<file path="src/rtl/fsk_tone_detect.sv">
// FSK receive tone detector: measures input periods in mainclk cycles, classifies mark/space, declares lock.
// Optional saturating err_cnt register is built only when `FSK_TONE_ERR_COUNT_EN is defined.
module fsk_tone_detect #(
    parameter int T1_PERIOD = 34,
    parameter int T0_PERIOD = 68,
    parameter int TOL       = 4,
    parameter int LOCK_N    = 4,
    parameter int CNT_W     = 9
) (
    input  logic       mainclk,
    input  logic       reset,
    input  logic       fsk_in,
    output logic       tone_bit,
    output logic       locked,
    output logic       sym_stb,
    output logic [7:0] err_cnt
);
    localparam int RUN_W = $clog2(LOCK_N + 1);
    localparam int CW1   = CNT_W + 1;

    localparam logic [0:0] SEEK  = 1'b0;
    localparam logic [0:0] TRACK = 1'b1;

    localparam logic [CNT_W-1:0] CNT_MAX = CNT_W'(T0_PERIOD + TOL);
    localparam logic [CNT_W:0]   T1_LO   = CW1'(T1_PERIOD - TOL);
    localparam logic [CNT_W:0]   T1_HI   = CW1'(T1_PERIOD + TOL);
    localparam logic [CNT_W:0]   T0_LO   = CW1'(T0_PERIOD - TOL);
    localparam logic [CNT_W:0]   T0_HI   = CW1'(T0_PERIOD + TOL);
    localparam logic [RUN_W-1:0] RUN_MAX = RUN_W'(LOCK_N);
    localparam logic [RUN_W-1:0] RUN_ONE = RUN_W'(1);

    logic             s1, s2, s3;
    logic             rise;
    logic [0:0]       state;
    logic [CNT_W-1:0] cnt;
    logic [CNT_W:0]   period;
    logic [RUN_W-1:0] run_cnt;
    logic [RUN_W-1:0] run_next;
    logic             prev_cls;
    logic             is_one, is_zero, cls_valid, cls;
    logic             timeout;
    logic             lock_evt;

    always_ff @(posedge mainclk or posedge reset) begin
        if (reset) begin
            s1 <= 1'b0;
            s2 <= 1'b0;
            s3 <= 1'b0;
        end else begin
            s1 <= fsk_in;
            s2 <= s1;
            s3 <= s2;
        end
    end

    assign rise      = s2 & ~s3;
    assign period    = {1'b0, cnt} + CW1'(1);
    assign is_one    = (period >= T1_LO) && (period <= T1_HI);
    assign is_zero   = (period >= T0_LO) && (period <= T0_HI);
    assign cls_valid = is_one | is_zero;
    assign cls       = is_one;
    // A rise in the same cycle as the limit wins; that over-long period is simply invalid.
    assign timeout   = (state == TRACK) && !rise && (cnt == CNT_MAX);

    always_comb begin
        run_next = run_cnt;
        if (cls == prev_cls) begin
            if (run_cnt != RUN_MAX) begin
                run_next = run_cnt + RUN_ONE;
            end
        end else begin
            run_next = RUN_ONE;
        end
    end

    assign lock_evt = (state == TRACK) && rise && cls_valid && (run_next == RUN_MAX) &&
                      ((run_cnt != RUN_MAX) || (cls != prev_cls));

    always_ff @(posedge mainclk or posedge reset) begin
        if (reset) begin
            state    <= SEEK;
            cnt      <= '0;
            run_cnt  <= '0;
            prev_cls <= 1'b0;
            locked   <= 1'b0;
            tone_bit <= 1'b0;
            sym_stb  <= 1'b0;
        end else begin
            sym_stb <= 1'b0;
            case (state)
                SEEK: begin
                    cnt <= '0;
                    if (rise) begin
                        state <= TRACK;
                    end
                end
                TRACK: begin
                    if (rise) begin
                        cnt <= '0;
                        if (cls_valid) begin
                            run_cnt  <= run_next;
                            prev_cls <= cls;
                            if (cls != prev_cls) begin
                                locked <= 1'b0;
                            end
                            if (lock_evt) begin
                                locked   <= 1'b1;
                                tone_bit <= cls;
                                sym_stb  <= 1'b1;
                            end
                        end else begin
                            run_cnt <= '0;
                            locked  <= 1'b0;
                        end
                    end else if (timeout) begin
                        state   <= SEEK;
                        cnt     <= '0;
                        run_cnt <= '0;
                        locked  <= 1'b0;
                    end else begin
                        cnt <= cnt + CNT_W'(1);
                    end
                end
                default: begin
                    state <= SEEK;
                    cnt   <= '0;
                end
            endcase
        end
    end

`ifdef FSK_TONE_ERR_COUNT_EN
    logic       err_inc;
    logic [7:0] err_q;

    assign err_inc = ((state == TRACK) && rise && !cls_valid) || timeout;

    always_ff @(posedge mainclk or posedge reset) begin
        if (reset) begin
            err_q <= 8'd0;
        end else if (err_inc && (err_q != 8'hFF)) begin
            err_q <= err_q + 8'd1;
        end
    end

    assign err_cnt = err_q;
`else
    assign err_cnt = 8'd0;
`endif

endmodule

</file>
<file path="config.mk">
export PLATFORM = asap7
export DESIGN_NAME = fsk_tone_detect
export DESIGN_NICKNAME = d
export VERILOG_FILES = /design/src/rtl/fsk_tone_detect.sv
export SDC_FILE = /design/constraint.sdc
export NUM_CORES = 1
export LEC_CHECK = 0
export BUFFER_PORTS_ARGS = -buffer_cell BUFx3_ASAP7_75t_R
export CORE_ASPECT_RATIO = 1.75
export CORE_MARGIN = 2
export CORE_UTILIZATION = 58
export CORNER = BC
export CTS_CLUSTER_DIAMETER = 30
export DETAILED_ROUTE_END_ITERATION = 8
export PLACE_DENSITY = 0.8
export SYNTH_ARGS = -nofsm -noshare
export SYNTH_HDL_FRONTEND = slang
export SYNTH_SLANG_ARGS = --single-unit
export TNS_END_PERCENT = 20
</file>
<file path="constraint.sdc">
# times in ps, capacitances in fF
create_clock -name mainclk -period 235 [get_ports mainclk]
set_input_delay 11.75 -clock mainclk [delete_from_list [all_inputs] [get_ports mainclk]]
set_output_delay 11.75 -clock mainclk [all_outputs]
set_load 2 [all_outputs]
</file>
# After elaboration in Yosys (flattened, before gate mapping)
# Cells that the tools add are included.
# Widths: inputs -> output; s select.
# word_totals
regBits	20
latchBits	0
ram_bits	0
romBits	0
word_cells	63
mem_count	0
# classes
addsub	3
n_mul	0
n_div	0
order_cmp	4
eq_ne	6
shift	0
n_mux	21
bitwise	4
n_reduce_logical	15
# ops
op	count
$mux 9	2
$pmux 9 s2	1
$mux 3	5
$mux 1	12
$add 9x1->10 const B	1
$ge 10x5->1 const B	1
$ge 10x7->1 const B	1
$le 10x6->1 const B	1
$le 10x7->1 const B	1
$add 9x1->9 const B	1
$eq 9x7->1 const B	1
$logic_and 1x1->1	8
$reduce_and 3->1	2
$ne 4x2->1 const B	1
$reduce_and 4->1	1
$add 3x1->3 const B	1
$eq 3x3->1 const B	1
$ne 3x3->1 const B	1
$not 1->1	2
$pmux 1 s2	1
$reduce_and 2->1	1
$reduce_bool 2->1	1
$and 1x1->1	1
$eq 1x1->1	1
4 further kinds	4

# Logic depth before layout (Yosys ltp)
# Gate-level depths: netlist (run 1).
# depth
depth_word	12
mapped_depth	8
mapped_depth_nobuf	6

# Worst setup path before layout (run 1)
# No wires, ideal clock.
# synth_path
kind	register -> register
from	reg cnt[1]
to	reg cnt[8]
setup_time_ps	14.6
arrival_ps	189.8
path_slack_ps	30.5
path_stages_with_launch	6
n_path_buf	0
cell_sequence	DFFASRHQNx1 OR5x1 OR2x2 OR3x1 XOR2x2 AND2x2
# synth_between
elab_chain_cells	5
word_cells_on_any_way	6
classes_between	add/sub: 1; eq/ne: 1; mux: 3; reduce/logical: 1
# synth_lines
element	line	text
start, declared	35	logic [CNT_W-1:0] cnt;
start signal, assigned	121	cnt <= cnt + CNT_W'(1);
parallel branches: the longest is 2 deep, another holds $add 9x1->9	n/a	
$mux 9 (*)	115	end else if (timeout) begin
$mux 9 (*)	98	if (rise) begin
$pmux 9 s2 (*)	90	case (state)
# Mark *: on every way between the ends.
# A chain may end at the register's enable or synchronous reset.

# Worst setup path in the final report (run 1)
# layout_path
from	reg cnt[0]
to	reg cnt[8]
# Same word-level chain as after synthesis.

==> flow_metrics.tcl, run 1 <==
set metrics [dict create \
    wl_um 256 \
    post_drt_wl_per_cell_um 1.30 \
    cts_inserted_buffers 3 \
    cts_sinks 20 \
    path_max_fanout 8 \
    cp.arrival_ps 241 \
    drc 0 \
    grt_overflow 0 \
    dpl.cell_count 190 \
    detailed_place_hpwl_um 205 \
    grt_pass1_wl_um 438 \
    drt_first_pass_iters 3 \
    period_share_pct 92.9 \
    crit_type "flop to flop" \
    hold_ws_ps -2.06 \
    worstSetupEndpointType "flop" \
    syn_area_um2 16.7 \
    final_util_pct 72.4 \
    setup_slack_ps 16.7 \
    setup_viol 0 \
    ys_ff_latch 20 \
    drive_gt1_share_pct 28.6 \
    dp_slack_ps 22.1 \
    syn-instance-count 118 \
    hold_path_class "input port to async pin" \
    vdd_drop_max_uv 3070 \
    slew_viol_final 0 \
    seq_area_um2 7.58 \
    synth_top_area_share_pct 45.5 \
    grt_pass1_vias 1029 \
    fin_crit_ps 218 \
    multi_input_area_um2 7.42 \
    routed_via_density 5.22 \
    core_area_um2 27.0 \
    cts_tree "done" \
    fmax_mhz 4580 \
    tightest_slew_ps 122 \
    worstSkewPairLatency_ps 35 \
    clkTransAtPathRegs_ps 25 \
    die_w_um 8.05 \
    vias 1028 \
    yosys.area.top_type "DFFASRHQNx1" \
    failed_checks "negative hold slack" \
    drt_iter0_markers 6 \
    synthArstFlopShare_pct 100 \
    seq_area_frac_synth_pct 45.5 \
    ys_top_cells_by_area "DFFASRHQNx1, AND3x1, AND2x2" \
    wl_m4_um 9 \
    max-slew-margin-rel_pct 61.9 \
    num_rows 25 \
    fill_cells 143 \
    ant_nets 0 \
    required_ps 257 \
    maxCapViolations 0 \
    synth_ff_type "DFFASRHQNx1" \
    start_kind "flop" \
    cts_root_buffer "BUFx2" \
    gp_congestion 0.521 \
    syn2layout_area_growth_pct 17.1 \
    avgSynthCellArea_um2 0.141 \
    ctsResizeCount 0 \
    wl_m3_um 157 \
    power.leakage_nw 9.35 \
    final_cell_count_no_fill 197 \
    antennaDiodeCount 0 \
    placed_area_um2 18.9 \
    tns_ps 0 \
    ys_warn_count 1 \
    grt_usage_pct 3.79 \
    clockBufferDepth 2 \
    grt_max_degree 21 \
    die_h_um 11.1 \
    rsz0062_at_grt "false" \
    wl_m2_um 75 \
    status "finished, violations left" \
    cts_max_level 1 \
    ioPinCount 14 \
    finalInstanceArea_um2 19.5 \
    hold_violations 4 \
    port_buffers 5 \
    yosysUniqueCellTypes 30 \
    power_density_nw_per_um2 13200 \
    dieArea_um2 89.3 \
    clock_skew_ps 3.41 \
    initial_core_util_pct 61.8 \
    nets 151 \
]
## layer usage
metal  track usage (%)  part of all wire, %
M5                2.18                  5.5
M7                   0                    0
M6                   0                    0
M3                9.20                   61
M4                1.17                  3.5
M2                5.63                   29
## path summary, 6_finish.rpt
kind	startpoint	to	slack, ps	depth (start not counted)
worst min-delay path	reset	s3	-2	2
worst max-delay path	cnt[0]	cnt[8]	17	5
min in group mainclk	fsk_in	s1	9	4
worst min register to register	s1	s2	32	1
max in group asynchronous	reset	s2	212	2
worst max register to register	cnt[0]	cnt[8]	17	5
## per-stage QoR
| stage | power, mW | hold WS, ps |
|---|---|---|
| final | 0.258 | -2.06 |
| after global routing | 0.269 | 0.377 |
| after CTS | 0.259 | 1.08 |
| after detailed placement | 0.183 | 12.1 |
| after global placement | 0.182 | 12.0 |
| after floorplan | 0.180 | 1.78 |
## worst max-delay path, cell delays in order, from the launching register on
cell and delay [ps]:
DFFASRHQNx1 64, OR5x1 50, OR2x2 27, OR3x1 25, XOR2x2 25, AND2x2 14
## logic make-up after synthesis
kind of cell,synth area share [%]
AND/OR/NAND/NOR,25.4
buffers and inverters,9.45
AO/OA/AOI/OAI,16.3
flip-flops,45.5
XOR/XNOR,2.89
other,0.525
## cells in the mapped netlist, types with 2 or more instances
cell / number
DFFASRHQNx1: 20
OA21x2: 6
AO21x1: 4
NOR2x1: 2
OAI21x1: 5
AND3x1: 13
OR2x2: 6
INVx1: 14
AOI22x1: 2
NAND2x1: 6
BUFx6f: 2
AND2x2: 8
OR3x1: 3
BUFx2: 8
XOR2x2: 2
AND4x1: 2
OA211x2: 2
## timing repair
action                    CTS  global route
hold buffers                3             0
setup buffers               0             0
hold endpoints to repair    1             0
## flip-flops by register name (all words and copies together), names as in the netlist
name and cells:
cnt 9, run_cnt 3, locked 1, prev_cls 1
s1 1, s2 1, s3 1, state 1
sym_stb 1, tone_bit 1
## power by group
part / leakage, nW / total [mW] / internal (mW) / switching [mW]
clock network: 0.283 / 0.0756 / 0.0365 / 0.0391
registers: 2.12 / 0.119 / 0.101 / 0.0185
logic: 6.95 / 0.0627 / 0.0335 / 0.0291
total: 9.35 / 0.258 / 0.171 / 0.0867
## cell usage in the layout, fill, tap and decap left out, types with 3 or more instances in the layout
| cell type | instances |
|---|---|
| DFFASRHQNx1 | 20 |
| OR2x2 | 6 |
| BUFx2 | 6 |
| TIELOx1 | 8 |
| NAND2x1 | 6 |
| TIEHIx1 | 20 |
| OA21x2 | 6 |
| AND3x1 | 13 |
| AO21x1 | 4 |
| OR3x1 | 3 |
| AND2x2 | 8 |
| BUFx3 | 7 |
| INVx1 | 14 |
| OAI21x1 | 5 |
## layout make-up
| cell class | instances | area share, % |
|---|---|---|
| Sequential cell | 20 | 38.8 |
| Multi-Input combinational cell | 71 | 38.0 |
| Tap cell | 50 | 7.47 |
| Tie cell | 28 | 6.27 |
| Timing Repair Buffer | 10 | 4.26 |
| Inverter | 14 | 3.14 |
| Clock buffer | 4 | 2.02 |
Note: power is estimated with default switching activity, not from simulation.
==> inputs of run 2 (changes only) <==
- CTS_CLUSTER_SIZE: default -> 16
- SETUP_SLACK_MARGIN: default -> 20.0
==> flow_metrics.tcl, run 2 (synthesis results as in run 1) <==
set metrics [dict create \
    final_util_pct 74.6 \
    die_w_um 8.05 \
    vdd_drop_max_uv 3140 \
    grt_max_degree 21 \
    detailed_place_hpwl_um 205 \
    worstSkewPairLatency_ps 35 \
    rsz0062_at_grt "false" \
    wl_um 272 \
    ioPinCount 14 \
    finalInstanceArea_um2 20.1 \
    required_ps 260 \
    layout_common_cells "DFFASRHQNx1, TIEHIx1, INVx1, BUFx3, AND3x1" \
    fill_cells 136 \
    cp.arrival_ps 235 \
    tightest_slew_ps 122 \
    routed_via_density 5.35 \
    rr_startpoint "cnt[2]" \
    dieArea_um2 89.3 \
    drive_gt1_share_pct 31.8 \
    grt_usage_pct 3.88 \
    tns_ps 0 \
    hold_path_class "input port to async pin" \
    grt_pass1_vias 1056 \
    crit_type "flop to flop" \
    power_density_nw_per_um2 14200 \
    syn2layout_area_growth_pct 20.8 \
    fin_crit_ps 210 \
    clkTransAtPathRegs_ps 25 \
    multi_input_area_um2 7.42 \
    largest_register_ffs 9 \
    grt_overflow 0 \
    grt_pass1_wl_um 446 \
    gp_congestion 0.521 \
    start_kind "flop" \
    ant_nets 0 \
    cts_max_level 1 \
    seq_area_um2 7.58 \
    hold_violations 4 \
    drt_iter0_markers 7 \
    worstSetupEndpointType "flop" \
    cts_tree "done" \
    reg2reg_slack_ps 25 \
    hold_ws_ps -1.78 \
    path_max_fanout 4 \
    nets 158 \
    initial_core_util_pct 61.8 \
    total_power_mw 0.286 \
    post_drt_wl_per_cell_um 1.33 \
    cts_inserted_buffers 3 \
    drt_first_pass_iters 2 \
    max-slew-margin-rel_pct 61.9 \
    power.leakage_nw 9.91 \
    reg.largest.list "cnt: 9 flops, run_cnt: 3 flops" \
    slew_viol_final 0 \
    cts_root_buffer "BUFx2" \
    r2r_cells 7 \
    status "finished, violations left" \
    num_rows 25 \
    period_share_pct 89.5 \
    clockBufferDepth 2 \
    setup_viol 0 \
    clock_skew_ps 3.32 \
    fmax_mhz 4760 \
    maxCapViolations 0 \
    die_h_um 11.1 \
    cts_sinks 20 \
    failed_checks "negative hold slack" \
    drc 0 \
    core_area_um2 27.0 \
    vias 1091 \
    port_buffers 5 \
    r2r-end "run_cnt[0]" \
    placed_area_um2 18.9 \
    regMostFlops "cnt" \
    antennaDiodeCount 0 \
]
[run 2: cell count changes in the layout (fill, tap and decap cells not counted)]
cell / before / now
BUFx3: 7 / 14
[run 2: timing repair]
item	CTS	global route
pin swaps	0	0
endpoints found under the hold margin	1	0
gates resized for setup	0	0
gates cloned	0	0
hold buffers	3	0
setup endpoints to repair	1	1
setup buffers	5	2
[run 2: layout make-up]
cell class | count | share of cell area, %
Inverter | 14 | 3.04
Tie cell | 28 | 6.08
Clock buffer | 4 | 1.96
Tap cell | 50 | 7.24
Sequential cell | 20 | 37.7
Multi-Input combinational cell | 71 | 36.9
Timing Repair Buffer | 17 | 7.17
[run 2: how the worst max path moves through the flow]
stage / startpoint / endpoint / slack (ps) / depth (start not counted)
floorplan: cnt[1] / cnt[8] / 31 / 5
finish: cnt[2] / run_cnt[0] / 25 / 7
CTS: cnt[2] / cnt[8] / 23 / 5
detailed placement: cnt[0] / cnt[8] / 22 / 5
global placement: cnt[0] / cnt[8] / 24 / 5
global route: cnt[2] / run_cnt[0] / 22 / 7
[run 2: stage by stage]
stage,std cells,worst slack [ps]
floorplan,144,30.5
global placement,190,23.6
detailed placement,190,22.1
CTS,202,22.8
global route,204,21.6
finish,204,24.7
[run 2: layer usage]
metal  routed length, µm  vias up  global-route usage [%]
M2                    78      614                    5.75
M5                    14        0                    2.18
M4                    11       18                    1.17
M7                     0        -                       0
M6                     0        0                       0
M3                   168       31                    9.51
M1                     -      428                       -
[run 2: worst max-delay path, cell delays in order, from the launching register on]
cell and delay (ps):
DFFASRHQNx1 52, BUFx3 20, OR3x1 29, AND3x1 17, OR3x1 24, AND2x2 20
XNOR2x2 21, OA22x2 16
[run 2: power by group]
| part | internal (mW) | leakage, nW | switching (mW) | total, mW |
|---|---|---|---|---|
| clock network | 0.0364 | 0.283 | 0.0388 | 0.0753 |
| registers | 0.101 | 2.12 | 0.0119 | 0.113 |
| logic | 0.0555 | 7.50 | 0.0429 | 0.0984 |
